===== config.mk =====
export PLATFORM = asap7
export DESIGN_NAME = bcd_display_driver_flat
export DESIGN_NICKNAME = d
export VERILOG_FILES = /design/src/rtl/bcd_display_driver_if.sv /design/src/rtl/bcd_display_driver.sv /design/src/flat_wrapper.sv
export SDC_FILE = /design/constraint.sdc
export NUM_CORES = 1
export LEC_CHECK = 0
export BUFFER_PORTS_ARGS = -buffer_cell BUFx2_ASAP7_75t_R
export CORE_MARGIN = 1.2
export CORE_UTILIZATION = 45
export CORNER = TC
export DETAILED_ROUTE_END_ITERATION = 8
export HOLD_SLACK_MARGIN = 8.0
export PLACE_DENSITY = 0.76
export SYNTH_ARGS = -nofsm -noshare
export SYNTH_HDL_FRONTEND = slang
export SYNTH_SLANG_ARGS = --single-unit
export TNS_END_PERCENT = 100

===== constraint.sdc =====
# times in ps, capacitances in fF
create_clock -name clk -period 485 [get_ports clk]
set_input_delay 97 -clock clk [delete_from_list [all_inputs] [get_ports clk]]
set_output_delay 97 -clock clk [all_outputs]
set_load 0.5 [all_outputs]

===== src/rtl/bcd_display_driver_if.sv =====
// Bus between the phase controller / computation stage and the BCD display driver.
// The master side drives the phase code and the result. The slave side (the driver)
// returns conversion status, the packed BCD value and the 7-segment scan outputs.
interface bcd_display_driver_if #(
  parameter int DATA_W = 16,
  parameter int DIGITS = 5
);
  logic [1:0]          phase;
  logic [DATA_W-1:0]   result;
  logic                busy;
  logic                bcd_valid;
  logic [4*DIGITS-1:0] bcd;
  logic [DIGITS-1:0]   an;
  logic [6:0]          seg;

  modport master (output phase, result, input busy, bcd_valid, bcd, an, seg);
  modport slave  (input phase, result, output busy, bcd_valid, bcd, an, seg);
endinterface


===== src/rtl/bcd_display_driver.sv =====
// BCD display driver. When the phase code enters 3, it captures the binary result and
// converts it to packed BCD with a sequential double-dabble engine (one bit per clock).
// It then scans the digits onto a multiplexed 7-segment display and blanks leading zeros.
// Outside phase 3 the display is dark.
module bcd_display_driver #(
  parameter int DATA_W         = 16,
  parameter int DIGITS         = 5,
  parameter int REFRESH_DIV    = 50000,
  parameter bit SEG_ACTIVE_LOW = 1'b1
) (
  input  logic clk,
  input  logic rst,
  bcd_display_driver_if.slave bus
);
  localparam int BCD_W = 4 * DIGITS;
  localparam int BIT_W = $clog2(DATA_W + 1);
  localparam int CNT_W = (REFRESH_DIV > 1) ? $clog2(REFRESH_DIV) : 1;
  localparam int IDX_W = (DIGITS > 1) ? $clog2(DIGITS) : 1;

  typedef enum logic [1:0] {IDLE, CONV, SHOW} state_t;

  state_t            state;
  logic [1:0]        prev_phase;
  logic [DATA_W-1:0] shift_reg;
  logic [BCD_W-1:0]  scratch;
  logic [BCD_W-1:0]  bcd_q;
  logic [BIT_W-1:0]  bit_cnt;
  logic [CNT_W-1:0]  ref_cnt;
  logic [IDX_W-1:0]  scan_idx;
  logic              busy_q;
  logic              valid_q;

  logic              in_disp;
  logic              start;
  logic [BCD_W-1:0]  adj;
  logic [BCD_W-1:0]  nxt_scr;
  logic [DATA_W-1:0] nxt_sh;

  assign in_disp = (bus.phase == 2'd3);
  // Rising edge into phase 3 only; holding phase 3 does not restart the conversion.
  assign start   = in_disp && (prev_phase != 2'd3);

  // One double-dabble step: add 3 to each nibble >= 5, then shift {scratch, shift} left by 1.
  always_comb begin
    adj = scratch;
    for (int d = 0; d < DIGITS; d++) begin
      if (scratch[4*d +: 4] >= 4'd5) adj[4*d +: 4] = scratch[4*d +: 4] + 4'd3;
    end
    {nxt_scr, nxt_sh} = {adj, shift_reg} << 1;
  end

  // Control FSM, conversion datapath and scan counters.
  always_ff @(posedge clk or negedge rst) begin
    if (!rst) begin
      state      <= IDLE;
      prev_phase <= 2'd0;
      shift_reg  <= '0;
      scratch    <= '0;
      bcd_q      <= '0;
      bit_cnt    <= '0;
      ref_cnt    <= '0;
      scan_idx   <= '0;
      busy_q     <= 1'b0;
      valid_q    <= 1'b0;
    end else begin
      prev_phase <= bus.phase;
      case (state)
        IDLE: begin
          ref_cnt  <= '0;
          scan_idx <= '0;
          if (start) begin
            shift_reg <= bus.result;
            scratch   <= '0;
            bit_cnt   <= '0;
            busy_q    <= 1'b1;
            state     <= CONV;
          end
        end
        CONV: begin
          ref_cnt  <= '0;
          scan_idx <= '0;
          if (!in_disp) begin
            // Abandon the partial conversion. bcd keeps its previous value.
            busy_q <= 1'b0;
            state  <= IDLE;
          end else begin
            scratch   <= nxt_scr;
            shift_reg <= nxt_sh;
            bit_cnt   <= bit_cnt + 1'b1;
            if (bit_cnt == BIT_W'(DATA_W - 1)) begin
              bcd_q   <= nxt_scr;
              busy_q  <= 1'b0;
              valid_q <= 1'b1;
              state   <= SHOW;
            end
          end
        end
        SHOW: begin
          if (!in_disp) begin
            valid_q  <= 1'b0;
            ref_cnt  <= '0;
            scan_idx <= '0;
            state    <= IDLE;
          end else if (ref_cnt == CNT_W'(REFRESH_DIV - 1)) begin
            ref_cnt  <= '0;
            scan_idx <= (scan_idx == IDX_W'(DIGITS - 1)) ? '0 : scan_idx + 1'b1;
          end else begin
            ref_cnt <= ref_cnt + 1'b1;
          end
        end
        default: begin
          busy_q  <= 1'b0;
          valid_q <= 1'b0;
          state   <= IDLE;
        end
      endcase
    end
  end

  logic [DIGITS-1:0] lead_nz;
  logic              running;
  logic [3:0]        sel_digit;
  logic              sel_lead;
  logic              blank;
  logic [6:0]        seg_ah;
  logic [DIGITS-1:0] an_ah;

  // lead_nz[i]: some digit at position i or above is non-zero (leading-zero mask).
  always_comb begin
    running = 1'b0;
    lead_nz = '0;
    for (int i = DIGITS - 1; i >= 0; i--) begin
      running    = running | (|bcd_q[4*i +: 4]);
      lead_nz[i] = running;
    end
  end

  // Select the scanned digit and decode it to active-high segments {g,f,e,d,c,b,a}.
  always_comb begin
    sel_digit = 4'd0;
    sel_lead  = 1'b0;
    for (int i = 0; i < DIGITS; i++) begin
      if (scan_idx == IDX_W'(i)) begin
        sel_digit = bcd_q[4*i +: 4];
        sel_lead  = lead_nz[i];
      end
    end
    blank = (scan_idx != '0) && !sel_lead;
    case (sel_digit)
      4'd0:    seg_ah = 7'b0111111;
      4'd1:    seg_ah = 7'b0000110;
      4'd2:    seg_ah = 7'b1011011;
      4'd3:    seg_ah = 7'b1001111;
      4'd4:    seg_ah = 7'b1100110;
      4'd5:    seg_ah = 7'b1101101;
      4'd6:    seg_ah = 7'b1111101;
      4'd7:    seg_ah = 7'b0000111;
      4'd8:    seg_ah = 7'b1111111;
      4'd9:    seg_ah = 7'b1101111;
      default: seg_ah = 7'b0000000;
    endcase
    an_ah = DIGITS'(1) << scan_idx;
    if (blank) seg_ah = 7'b0000000;
    if (state != SHOW) begin
      seg_ah = 7'b0000000;
      an_ah  = '0;
    end
  end

  assign bus.busy      = busy_q;
  assign bus.bcd_valid = valid_q;
  assign bus.bcd       = bcd_q;
  assign bus.seg       = SEG_ACTIVE_LOW ? ~seg_ah : seg_ah;
  assign bus.an        = SEG_ACTIVE_LOW ? ~an_ah  : an_ah;
endmodule

===== src/flat_wrapper.sv =====
// flat-port wrapper written by rule: the top's interface ports become plain ports
module bcd_display_driver_flat 
#(
  parameter int DATA_W         = 16,
  parameter int DIGITS         = 5,
  parameter int REFRESH_DIV    = 50000,
  parameter bit SEG_ACTIVE_LOW = 1'b1
)
  (clk, rst, bus_phase, bus_result, bus_busy, bus_bcd_valid, bus_bcd, bus_an, bus_seg);
  bcd_display_driver_if #(.DATA_W(DATA_W), .DIGITS(DIGITS)) bus_i ();
  input  logic clk;
  input  logic rst;
  input wire logic [$bits(bus_i.phase)-1:0] bus_phase;
  input wire logic [$bits(bus_i.result)-1:0] bus_result;
  output wire logic [$bits(bus_i.busy)-1:0] bus_busy;
  output wire logic [$bits(bus_i.bcd_valid)-1:0] bus_bcd_valid;
  output wire logic [$bits(bus_i.bcd)-1:0] bus_bcd;
  output wire logic [$bits(bus_i.an)-1:0] bus_an;
  output wire logic [$bits(bus_i.seg)-1:0] bus_seg;
  assign bus_i.phase = bus_phase;
  assign bus_i.result = bus_result;
  assign bus_busy = bus_i.busy;
  assign bus_bcd_valid = bus_i.bcd_valid;
  assign bus_bcd = bus_i.bcd;
  assign bus_an = bus_i.an;
  assign bus_seg = bus_i.seg;
  bcd_display_driver #(.DATA_W(DATA_W), .DIGITS(DIGITS), .REFRESH_DIV(REFRESH_DIV), .SEG_ACTIVE_LOW(SEG_ACTIVE_LOW)) u_core (.clk(clk), .rst(rst), .bus(bus_i));
endmodule

===== asap7_excerpts/config.mk =====
# Excerpt of asap7/config.mk
# A value set with ?= is a default, which the design's own settings replace.
export DONT_USE_CELLS          = *x1p*_ASAP7* *xp*_ASAP7*
export DONT_USE_CELLS          += SDF* ICG*
export PLACE_DENSITY ?= 0.60
export MIN_ROUTING_LAYER       ?= M2
export MIN_CLK_ROUTING_LAYER   ?= M4
export MAX_ROUTING_LAYER       ?= M7

===== asap7_excerpts/tech.lef =====
# Excerpt of asap7/lef/asap7_tech_1x_201209.lef
LAYER M2
  TYPE ROUTING ;
  DIRECTION HORIZONTAL ;
  WIDTH 0.018 ;
  PITCH 0.045 0.036 ;
END M2
LAYER M3
  TYPE ROUTING ;
  DIRECTION VERTICAL ;
  PITCH 0.036 ;
  WIDTH 0.018 ;
END M3
LAYER M4
  TYPE ROUTING ;
  DIRECTION HORIZONTAL ;
  PITCH 0.048 ;
  WIDTH 0.024 ;
END M4
LAYER M5
  TYPE ROUTING ;
  DIRECTION VERTICAL ;
  PITCH 0.048 ;
  WIDTH 0.024 ;
END M5
LAYER M6
  TYPE ROUTING ;
  DIRECTION HORIZONTAL ;
  PITCH 0.064 ;
  WIDTH 0.032 ;
END M6
LAYER M7
  TYPE ROUTING ;
  DIRECTION VERTICAL ;
  PITCH 0.064 ;
  WIDTH 0.032 ;
  TYPE ROUTING ;
  DIRECTION VERTICAL ;
END M7
# Excerpt of asap7/lef/asap7sc7p5t_28_R_1x_220121a.lef
SITE asap7sc7p5t
  CLASS CORE ;
  SIZE 0.054 BY 0.270 ;
END asap7sc7p5t

===== asap7_excerpts/setRC.tcl =====
# Excerpt of asap7/setRC.tcl
# Resistance in kohm and capacitance in fF, per um of wire. Final timing uses extracted values instead.
set_layer_rc -layer M2 -resistance 4.62311E-02 -capacitance 1.84542E-01
set_layer_rc -layer M3 -resistance 3.63251E-02 -capacitance 1.53955E-01
set_layer_rc -layer M4 -resistance 2.03083E-02 -capacitance 1.89434E-01
set_layer_rc -layer M5 -resistance 1.93005E-02 -capacitance 1.71593E-01
set_layer_rc -layer M6 -resistance 1.18619E-02 -capacitance 1.76146E-01
set_layer_rc -layer M7 -resistance 1.25311E-02 -capacitance 1.47030E-01
set_wire_rc -signal -resistance 3.23151E-02 -capacitance 1.73323E-01
set_wire_rc -clock -resistance 5.13971E-02 -capacitance 1.44549E-01

===== asap7_excerpts/cells.lib =====
/* Parts of the Liberty data used for synthesis and timing (excerpt, values as in the source). It
   holds, for a selection of cell families, the type with the most instances after synthesis of run
   1. It also covers part of the worst setup path after synthesis of run 1. Delay tables are given
   for some arcs of that path, cut to the rows and columns near its slews and loads. Where several
   tables fit an arc's edges, the slowest sets its delay; tables that set no delay on this path are
   left out. All files have the units and conditions of the first. Everything else is left out. */
/* asap7/lib/NLDM/asap7sc7p5t_AO_RVT_TT_nldm_211120.lib.gz */
library (asap7sc7p5t_AO_RVT_TT_nldm_211120) {
  delay_model : table_lookup;
  capacitive_load_unit (1,ff);
  leakage_power_unit : "1pW";
  time_unit : "1ps";
  voltage_unit : "1V";
  nom_temperature : 25;
  nom_voltage : 0.7;
  operating_conditions (PVT_0P7V_25C) {
    process : 1;
    temperature : 25;
    voltage : 0.7;
  }
  lu_table_template (delay_template_7x7_x1) {
    variable_1 : input_net_transition;
    variable_2 : total_output_net_capacitance;
  }
  cell (AO21x1_ASAP7_75t_R) {
    area : 0.08748;
    leakage_power () {
      value : 121.333;
    }
    pin (Y) {
      direction : output;
      function : "(A1 * A2) + (B)";
    }
    pin (A1) {
      direction : input;
      capacitance : 0.556025;
    }
    pin (A2) {
      direction : input;
      capacitance : 0.57002;
    }
    pin (B) {
      direction : input;
      capacitance : 0.570737;
    }
  }
  cell (AO221x1_ASAP7_75t_R) {
    area : 0.1458;
    pin (Y) {
      direction : output;
      function : "(A1 * A2) + (B1 * B2) + (C)";
      timing () {
        related_pin : "B2";
        timing_sense : positive_unate;
        timing_type : combinational;
        when : "(A1 * !A2 * B1 * !C)";
        cell_rise (delay_template_7x7_x1) {
          index_1 ("10, 20");
          index_2 ("0.72, 1.44");
          values ( \
            "24.0313, 27.7765", \
            "26.2454, 29.9758" \
          );
        }
      }
    }
    pin (A1) {
      direction : input;
      capacitance : 0.47191;
    }
    pin (A2) {
      direction : input;
      capacitance : 0.437606;
    }
    pin (B1) {
      direction : input;
      capacitance : 0.517836;
    }
    pin (B2) {
      direction : input;
      capacitance : 0.484954;
    }
    pin (C) {
      direction : input;
      capacitance : 0.481658;
    }
  }
}
/* asap7/lib/NLDM/asap7sc7p5t_INVBUF_RVT_TT_nldm_220122.lib.gz */
library (asap7sc7p5t_INVBUF_RVT_TT_nldm_211120) {
  lu_table_template (delay_template_7x7_x1) {
    variable_1 : input_net_transition;
    variable_2 : total_output_net_capacitance;
  }
  cell (BUFx2_ASAP7_75t_R) {
    area : 0.0729;
    pin (Y) {
      direction : output;
      function : "A";
      timing () {
        related_pin : "A";
        timing_sense : positive_unate;
        timing_type : combinational;
        cell_fall (delay_template_7x7_x1) {
          index_1 ("20, 40, 80");
          index_2 ("5.76, 11.52");
          values ( \
            "32.0155, 41.7962", \
            "38.7057, 48.4234", \
            "48.1008, 57.9234" \
          );
        }
      }
    }
    pin (A) {
      direction : input;
      capacitance : 0.534279;
    }
  }
  cell (INVx1_ASAP7_75t_R) {
    area : 0.04374;
    leakage_power () {
      value : 51.1588;
    }
    pin (Y) {
      direction : output;
      function : "!A";
    }
    pin (A) {
      direction : input;
      capacitance : 0.619928;
    }
  }
}
/* asap7/lib/NLDM/asap7sc7p5t_OA_RVT_TT_nldm_211120.lib.gz */
library (asap7sc7p5t_OA_RVT_TT_nldm_211120) {
  lu_table_template (delay_template_7x7_x1) {
    variable_1 : input_net_transition;
    variable_2 : total_output_net_capacitance;
  }
  cell (OA21x2_ASAP7_75t_R) {
    area : 0.10206;
    pin (Y) {
      direction : output;
      function : "(A1 * B) + (A2 * B)";
      timing () {
        related_pin : "B";
        timing_sense : positive_unate;
        timing_type : combinational;
        when : "(A1 * !A2)";
        cell_rise (delay_template_7x7_x1) {
          index_1 ("10, 20, 40, 80, 160");
          index_2 ("1.44, 2.88, 5.76");
          values ( \
            "22.9436, 26.6196, 33.0126", \
            "25.2324, 28.9025, 35.2839", \
            "29.2952, 33.0099, 39.4472", \
            "35.3927, 39.2085, 45.718", \
            "43.9124, 47.909, 54.5765" \
          );
        }
      }
    }
    pin (A1) {
      direction : input;
      capacitance : 0.554684;
    }
    pin (A2) {
      direction : input;
      capacitance : 0.584891;
    }
    pin (B) {
      direction : input;
      capacitance : 0.572654;
    }
  }
}
/* asap7/lib/NLDM/asap7sc7p5t_SEQ_RVT_TT_nldm_220123.lib */
library (asap7sc7p5t_SEQ_RVT_TT_nldm_220123) {
  lu_table_template (delay_template_7x7) {
    variable_1 : input_net_transition;
    variable_2 : total_output_net_capacitance;
  }
  cell (DFFASRHQNx1_ASAP7_75t_R) {
    area : 0.37908;
    leakage_power () {
      value : 288.555;
    }
    pin (QN) {
      direction : output;
      function : "IQN";
      timing () {
        related_pin : "CLK";
        timing_sense : non_unate;
        timing_type : rising_edge;
        cell_fall (delay_template_7x7) {
          index_1 ("5, 10");
          index_2 ("2.88, 5.76, 11.52");
          values ( \
            "67.2161, 80.6453, 102.26", \
            "68.9454, 82.3745, 103.994" \
          );
        }
      }
    }
    pin (CLK) {
      direction : input;
      capacitance : 0.462899;
    }
    pin (D) {
      direction : input;
      capacitance : 0.561679;
    }
    pin (RESETN) {
      direction : input;
      capacitance : 0.73979;
    }
    pin (SETN) {
      direction : input;
      capacitance : 1.07945;
    }
    ff (IQN,IQNN) {
      clear : "!SETN";
      clocked_on : "CLK";
      next_state : "!D";
      preset : "!RESETN";
    }
  }
}
/* asap7/lib/NLDM/asap7sc7p5t_SIMPLE_RVT_TT_nldm_211120.lib.gz */
library (asap7sc7p5t_SIMPLE_RVT_TT_nldm_211120) {
  lu_table_template (delay_template_7x7_x1) {
    variable_1 : input_net_transition;
    variable_2 : total_output_net_capacitance;
  }
  cell (NAND2x1_ASAP7_75t_R) {
    area : 0.08748;
    leakage_power () {
      value : 91.2355;
    }
    pin (Y) {
      direction : output;
      function : "(!A) + (!B)";
      timing () {
        related_pin : "A";
        timing_sense : negative_unate;
        timing_type : combinational;
        cell_rise (delay_template_7x7_x1) {
          index_1 ("40, 80, 160");
          index_2 ("0.72, 1.44, 2.88");
          values ( \
            "21.3315, 25.3203, 32.1452", \
            "29.1912, 34.8475, 43.9521", \
            "40.4332, 48.1528, 60.5689" \
          );
        }
      }
    }
    pin (A) {
      direction : input;
      capacitance : 0.990183;
    }
    pin (B) {
      direction : input;
      capacitance : 0.990331;
    }
  }
}

# == Yosys cells after proc, flatten, opt, wreduce, memory -nomap -nowiden ==
# Memories as Yosys holds them, arrays and structs flattened.
# Index checks and enable logic that the tools add are counted.
# totals
mem_bits_ro,112
output_inout_bits,34
in_bits,20
reg_bits,86
n_memories,1
# op_classes
n_eq_ne,17
mux,47
addsub,8
shift,1
n_lt_le_gt_ge,5
bitwise,8
n_reduce_logical,20
# memory_table
memory,depth,width,rd,rd_ports_with_merged_regs,write_ports,line,rtl
(no name shown),16,7,1,0,0,bcd_display_driver.sv:149,case (sel_digit)
# op_table
operator,n
$mux 16,4
$pmux 16 s2,2
$mux 20,2
$pmux 20 s2,1
$mux 4,9
$ge 4x3->1 const B,5
$reduce_or 4->1,5
$add 16x1->16 const B,1
$add 4x2->4 const B,4
$eq 16x16->1 const B,1
$mux 5,3
$mux 7,2
$mux 3,4
$reduce_and 3->1,4
$mux 1,11
$pmux 5 s2,1
$mux 2,4
$not 7->7,1
$eq 3x2->1 const B,2
$ne 2x1->1 const B,3
$ne 2x2->1 const B,3
$ne 3x3->1 const B,2
$pmux 1 s3,2
$pmux 2 s3,1
other kinds (22),29

# == Longest topological paths before layout ==
# Gate-level depths: netlist of run 1.
# logic_depth
ltp_word,15
ltp_mapped,9

# == Worst setup path after synthesis of run 1 ==
# OpenSTA, ideal clock, no wires.
# synth_path
path_type,register to output
startpoint,register u_core.scan_idx[0]
endpoint,output bus_seg[3]
path_stages_with_launch,8
t_arrival_ps,302.8
slack_ps,85.2
path_cell_list,DFFASRHQNx1 > BUFx2 > NAND2x1 > OA21x2 > AOI211x1 > NAND2x1 > OA21x2 > AO221x1
# synth_via
elab_chain_len,11
# synth_rtl
element,line,rtl
start: declaration,bcd_display_driver.sv:29,logic [IDX_W-1:0] scan_idx;
start signal: assignment,bcd_display_driver.sv:106,scan_idx <= (scan_idx == IDX_W'(DIGITS - 1)) ? '0 : scan_idx + 1'b1;
"parallel branches: the longest is 8 deep, another holds $mem_v2 16x7",n/a,
$mux 7 *,bcd_display_driver.sv:163,if (blank) seg_ah = 7'b0000000;
$mux 7 *,bcd_display_driver.sv:164,if (state != SHOW) begin
$not 7->7 *,bcd_display_driver.sv:173,assign bus.seg = SEG_ACTIVE_LOW ? ~seg_ah : seg_ah;
end: declaration,flat_wrapper.sv:19,output wire logic [$bits(bus_i.seg)-1:0] bus_seg;
# Mark *: on every way between the ends.

# == Worst setup path in the final report of run 1 ==
# Same ends and word-level chain as after synthesis.

# == The excerpt's cells in the synthesized netlist of run 1 ==
# synth_cell_usage
cell_type,n,total_area_um2
DFFASRHQNx1,86,32.601
NAND2x1,60,5.249
INVx1,47,2.056
AO21x1,37,3.237
OA21x2,29,2.960
BUFx2,22,1.604
AO221x1,3,0.437
types not in the excerpt (23),211,22.949
all cells,495,71.092

# == Cell delays on the worst setup path before layout of run 1 ==
# OpenSTA, ideal clock, no wires.
# synth_launch
path_type,register to output
launch_clock_arrival_ps,0.0
# synth_path_arcs
cell_type,pins,edges,in_slew_ps,load_fF,cell_delay_ps,t_out_ps
DFFASRHQNx1,CLK -> QN,rise -> fall,0.0,3.61,68.9,68.9
BUFx2,A -> Y,fall -> fall,42.8,7.81,42.8,111.7
NAND2x1,B -> Y,fall -> rise,30.9,0.57,14.9,126.6
OA21x2,B -> Y,rise -> rise,18.0,0.89,23.4,150.0
AOI211x1,A2 -> Y,rise -> fall,10.5,6.91,52.2,202.2
NAND2x1,A -> Y,fall -> rise,95.4,2.65,45.6,247.8
OA21x2,B -> Y,rise -> rise,49.7,1.61,31.2,279.0
AO221x1,B2 -> Y,rise -> rise,13.7,0.50,23.7,302.8
# synth_path_end
t_arrival_ps,302.8
t_required_ps,388.0
slack_ps,85.2

==> metrics.cfg, run 1 <==
[route]
wl_m3_um=689
drt-pass1-iter-count=4
dr.max_layer_used=M5
antenna_left=0
wl_per_cell_um=1.90
routed_via_density=7.10
drc=0
wl_m2_um=513
m4_length_um=124
finalWirelength_um=1380
detail_route.iter0.violations=180
num_vias=5146

[clocking]
cts_root_buf=BUFx4
path_clk_slew_ps=27
clockBufferDepth=2
numCtsBuffers=9
hold_buffers=0
cts_sinks=86
clk_latency_ps=65
h-tree-depth=3
cts_tree=built

[floorplan]
start_util=0.469
fp.dieW_um=15.0
core-area_um2=152
die_area_um2=224
ios=54
rows=45
fp.dieH_um=15.0

[synthesis]
yosys-top-cells-area=DFFASRHQNx1 46%, NAND2x1 7.4%, AO21x1 4.6%, OA21x2 4.2%, AOI21x1 3.9%
synth_compound_area_frac=0.241
synth_comb_area_leader=compound AO/OA/AOI/OAI gates
synth.cell_area_um2=71.1
syn_inst=495
synth_area_per_cell_um2=0.144
synth_xor_area_frac=0.0293
synth_fa_ha_area_frac=0
yosys.area_share.simple=0.217
yosys.area.top_type=DFFASRHQNx1
synth-seq-cells=86
synth_warnings=1
ys_seq_area_frac=0.459
ys_types=30
synth_top_cell_area_share=0.459

[timing]
final-setup-viol-count=0
worst_hold_slack_ps=34.4
rsz0062_at_grt=false
relSlewSlack=0.320
setup_slack_ps=16.7
fin_crit_sh=0.965
finalMaxSlewViolations=0
tightest_slew_ps=218
finClkSkew_ps=5.40
clock.fmax_mhz=2140
period_minus_slack_ps=468
finalHoldViolCount=0
tns_ps=0

[global_routing]
grtUsageTotal=0.0751
overflow=0
grt_pass1_vias=4629
grt_pass1_wl_um=2250
grt_max_degree=45

[setup_path]
worstPathArrival_ps=371
crit_path_end=bus_seg[3]
worstReg2RegEnd=u_core.ref_cnt[15]
r2r-start=u_core.state[1]
crit_fanout=23
required_ps=388
reg2reg_depth=6
cp-startpoint=u_core.scan_idx[0]
endpoint_kind=output pin
criticalPathCategory=reg -> out
cp-start-kind=flop
ff2ff_setup_slack_ps=88

[pwr]
power.total_uw=401
vdd_drop_max_v=0.00165
p_clk_frac=0.286
p_sw_uw=140
switching_share=0.350
pwr-share-comb=0.218
power_density_nw_per_um2=4890
internal_power_uw=261
p_leak_uw=0.0617
sequentialPowerShare=0.496

[cells_and_area]
antenna_cells=0
syn2layout_area_growth_pct=15.4
fillerInstances=816
num-nets-final=650
final_cell_mix=86 x DFFASRHQNx1, 86 x TIEHIx1, 60 x NAND2x1, 57 x BUFx2, 45 x INVx1
final_util=0.541
drive_gt1_frac=0.290

[placement]
dp_hpwl_um=1020
gp_routability_congestion=0.553
place.port_buffers=53
pre_cts_ws_ps=57.8

[worst_hold_path]
hp-class=in -> reg

[outcome]
outcome=finished clean

[job]
max_cap_violations=0

==> how the worst min path moves through the flow <==
stage,from,endpoint,cells past startpoint
6_report,bus_phase[0],u_core.prev_phase[0],1
5_1_grt,bus_phase[0],u_core.prev_phase[0],1
4_1_cts,bus_phase[0],u_core.prev_phase[0],1
3_5_place_dp,u_core.shift_reg[3],u_core.shift_reg[3],1
3_3_place_gp,u_core.shift_reg[9],u_core.shift_reg[9],1
2_1_floorplan,u_core.shift_reg[10],u_core.shift_reg[10],1
==> cells in the mapped netlist <==
cell,count
OR2x2,14
AO22x1,3
AOI211x1,3
XOR2x2,5
OA21x2,29
BUFx2,22
TIEHIx1,1
AO221x1,3
AND4x1,8
OAI22x1,9
DFFASRHQNx1,86
NOR2x1,10
OR3x1,26
INVx1,47
AOI221x1,1
OR4x1,5
AOI21x1,24
AND3x1,17
XNOR2x2,8
AND2x2,22
NAND2x1,60
AO32x1,7
NOR3x1,1
OA211x2,24
OAI21x1,14
NAND3x1,1
OR5x1,5
AO21x1,37
AND2x4,1
BUFx3,2
==> final cells by class <==
class                      count  area [um^2]  area share
tap                           90         2.62      0.0320
tie                           86         3.76      0.0458
sequential                    86         32.6       0.397
clock buffer                  13         1.21      0.0147
multi-input combinational    337         34.6       0.422
timing repair buffer          63         4.91      0.0599
inverter                      47         2.08      0.0254
clock inverter                 3        0.248     0.00302
==> metrics by stage <==
| step | instance area [um^2] | cells |
|---|---|---|
| floorplan | 74.8 | 580 |
| global placement | 80.1 | 705 |
| detailed placement | 80.1 | 705 |
| CTS | 81.8 | 723 |
| global route | 82.1 | 725 |
| finish | 82.1 | 725 |
==> power groups by stage <==
| stage | Combinational, uW | Clock [uW] | Sequential [uW] |
|---|---|---|---|
| floorplan | 70.1 | 0 | 200 |
| global placement | 84.5 | 0 | 203 |
| detailed placement | 86.1 | 0 | 204 |
| CTS | 87.2 | 117 | 199 |
| global route | 92.6 | 123 | 200 |
| finish | 87.5 | 115 | 199 |
==> routing by layer <==
layer,up-vias,global-route usage
M7,-,0
M6,0,0
M5,0,0.0288
M4,46,0.0186
M3,305,0.147
M2,2894,0.173
M1,1901,-
==> kinds of logic (layout without fill, tap and decap cells) <==
| family | Yosys count | count (layout) |
|---|---|---|
| simple gates | 170 | 170 |
| flops | 86 | 86 |
| xor+xnor | 13 | 13 |
| buf+inv | 71 | 126 |
| compound gates | 154 | 154 |
| other cells | 1 | 86 |
==> what timing repair did <==
action / in CTS / in global routing
setup buffers: 2 / 2
setup endpoints to repair: 5 / 4
pin swaps: 1 / 1
resized for setup: 1 / 1
==> critical path, stage by stage (launching register included) <==
cell,delay (ps)
DFFASRHQNx1,58
BUFx3,41
NAND2x1,31
AOI211x1,25
AOI221x1,32
OR3x1,50
OAI21x1,16
AO221x1,28
BUFx2,18
No activity file was read; power rests on OpenSTA's default activity.
==> run 2: changes to the inputs <==
--- a/config.mk
+++ b/config.mk
@@ -12,6 +12,7 @@
 export DETAILED_ROUTE_END_ITERATION = 8
 export HOLD_SLACK_MARGIN = 8.0
 export PLACE_DENSITY = 0.76
+export REMOVE_ABC_BUFFERS = 1
 export SYNTH_ARGS = -nofsm -noshare
 export SYNTH_HDL_FRONTEND = slang
 export SYNTH_SLANG_ARGS = --single-unit
==> constraint.sdc (replaced) <==
# times in ps, capacitances in fF
create_clock -name clk -period 461 [get_ports clk]
set_input_delay 92.2 -clock clk [delete_from_list [all_inputs] [get_ports clk]]
set_output_delay 92.2 -clock clk [all_outputs]
set_load 0.5 [all_outputs]
==> metrics.cfg, run 2 (synthesis results as in run 1) <==
[route]
wl_per_cell_um=1.85
wl_m2_um=526
m4_length_um=134
finalWirelength_um=1350
drt-pass1-iter-count=4
wl_m3_um=660
detail_route.iter0.violations=124
num_vias=5049
routed_via_density=6.92
antenna_left=0
drc=0

[global_routing]
grt.busiest_layer=M2
m2_usage=0.181
overflow=0
grt_pass1_vias=4631
grt_pass1_wl_um=2250
use_m3=0.145
grtUsageTotal=0.0753
grt_max_degree=45
grtUsagem4=0.0237

[setup_path]
required_ps=369
r2r-start=u_core.state[0]
worstReg2RegEnd=u_core.ref_cnt[15]
reg2reg_depth=6
crit_path_max_incr_delay_ps=63
crit_slowest_cell=DFFASRHQNx1
worstPathArrival_ps=359
critPathTopFamily=compound AO/OA/AOI/OAI gates
cp-start-kind=flop
ff2ff_setup_slack_ps=70
path_buf_inv=3
crit_chain=BUFx6f, NAND2x2, OA21x2, AOI211x1, NAND2x1, BUFx3, OAI21x1, AO21x1, BUFx2
endpoint_kind=output pin
crit_fanout=23
criticalPathCategory=reg -> out

[placement]
place.port_buffers=53
pre_cts_ws_ps=36.0
dp_hpwl_um=1010
gp_routability_congestion=0.557

[floorplan]
die_area_um2=224
fp.dieW_um=15.0
rows=45
core-area_um2=152
start_util=0.469
ios=54
fp.dieH_um=15.0

[worst_hold_path]
min_path_cells=1
hp-class=in -> reg
min_from=bus_phase[1]
hold_end=u_core.prev_phase[1]

[timing]
worst_hold_slack_ps=28.3
finClkSkew_ps=5.27
fin_crit_sh=0.978
setup_slack_ps=10.1
final-setup-viol-count=0
finalHoldViolCount=0
period_minus_slack_ps=451
relSlewSlack=0.322
finalMaxSlewViolations=0
rsz0062_at_grt=true
clock.fmax_mhz=2220
tightest_slew_ps=217

[pwr]
p_sw_uw=150
switching_share=0.333
p_clk_frac=0.329
internal_power_uw=299
power_density_nw_per_um2=5400
pwr-share-comb=0.205
p_leak_uw=0.0639
sequentialPowerShare=0.466
vdd_drop_max_v=0.00158

[outcome]
outcome=finished clean

[clocking]
cts_root_buf=BUFx4
cts_sinks=86
clockBufferDepth=2
hold_buffers=0
clk_latency_ps=66
h-tree-depth=3
numCtsBuffers=9
cts_tree=built
path_clk_slew_ps=28

[cells_and_area]
antenna_cells=0
syn2layout_area_growth_pct=17.0
num-nets-final=655
fillerInstances=764
drive_gt1_frac=0.298
final_util=0.549
final_cell_mix=86 x DFFASRHQNx1, 86 x TIEHIx1, 59 x NAND2x1, 51 x BUFx2, 45 x INVx1

[job]
max_cap_violations=0

==> run 2: worst reg2reg max path: cells and delay by family (launching register included) <==
kind | cells | stage delay (ps)
DFF | 1 | 90
and+or+nand+nor | 5 | 249
xor gates and xnor gates | 1 | 38
==> run 2: power by group through the flow <==
stage / registers [uW] / logic, uW / clock network [uW]
floorplan: 211 / 71.1 / 0
global placement: 213 / 88.5 / 0
detailed placement: 214 / 90.3 / 0
CTS: 209 / 91.4 / 150
global route: 211 / 97.2 / 157
finish: 209 / 91.9 / 148
==> run 2: per-stage QoR <==
| step | TNS, ps | cells | instance area, um^2 | power [uW] |
|---|---|---|---|---|
| final | 0 | 730 | 83.2 | 449 |
| after global routing | -18.4 | 730 | 83.2 | 465 |
| after CTS | 0 | 728 | 82.8 | 450 |
| after detailed placement | 0 | 707 | 80.3 | 304 |
| after global placement | 0 | 707 | 80.3 | 302 |
| after floorplan | -295 | 556 | 73.0 | 282 |
==> run 2: how the worst max path moves through the flow <==
stage | from | end | slack [ps] | depth (start not counted)
4_1_cts | u_core.scan_idx[0] | bus_seg[3] | 4 | 8
3_5_place_dp | u_core.scan_idx[2] | bus_seg[3] | 36 | 7
3_3_place_gp | u_core.scan_idx[2] | bus_seg[3] | 48 | 7
2_1_floorplan | bus_phase[1] | u_core.bus.bcd[11] | -27 | 5
6_report | u_core.scan_idx[0] | bus_seg[6] | 10 | 9
5_1_grt | u_core.scan_idx[0] | bus_seg[6] | -7 | 9
==> run 2: final cells by class <==
type | instances | area (um^2) | share of cell area
tap | 90 | 2.62 | 0.0316
clock inverter | 3 | 0.277 | 0.00333
timing repair buffer | 68 | 5.44 | 0.0654
multi-input combinational | 337 | 34.7 | 0.417
clock buffer | 13 | 1.68 | 0.0202
sequential | 86 | 32.6 | 0.392
inverter | 47 | 2.10 | 0.0252
tie | 86 | 3.76 | 0.0452
==> run 2: routing by layer <==
metal	share of wire	up-vias
M1	-	1911
M2	0.39	2834
M3	0.49	271
M4	0.099	33
M5	0.022	0
M6	0	0
M7	0	-
==> run 2: timing repair <==
| action | in CTS | in global routing |
|---|---|---|
| pin swaps | 2 | 5 |
| resized for setup | 3 | 8 |
| setup endpoints to repair | 7 | 6 |
| setup buffers | 5 | 2 |
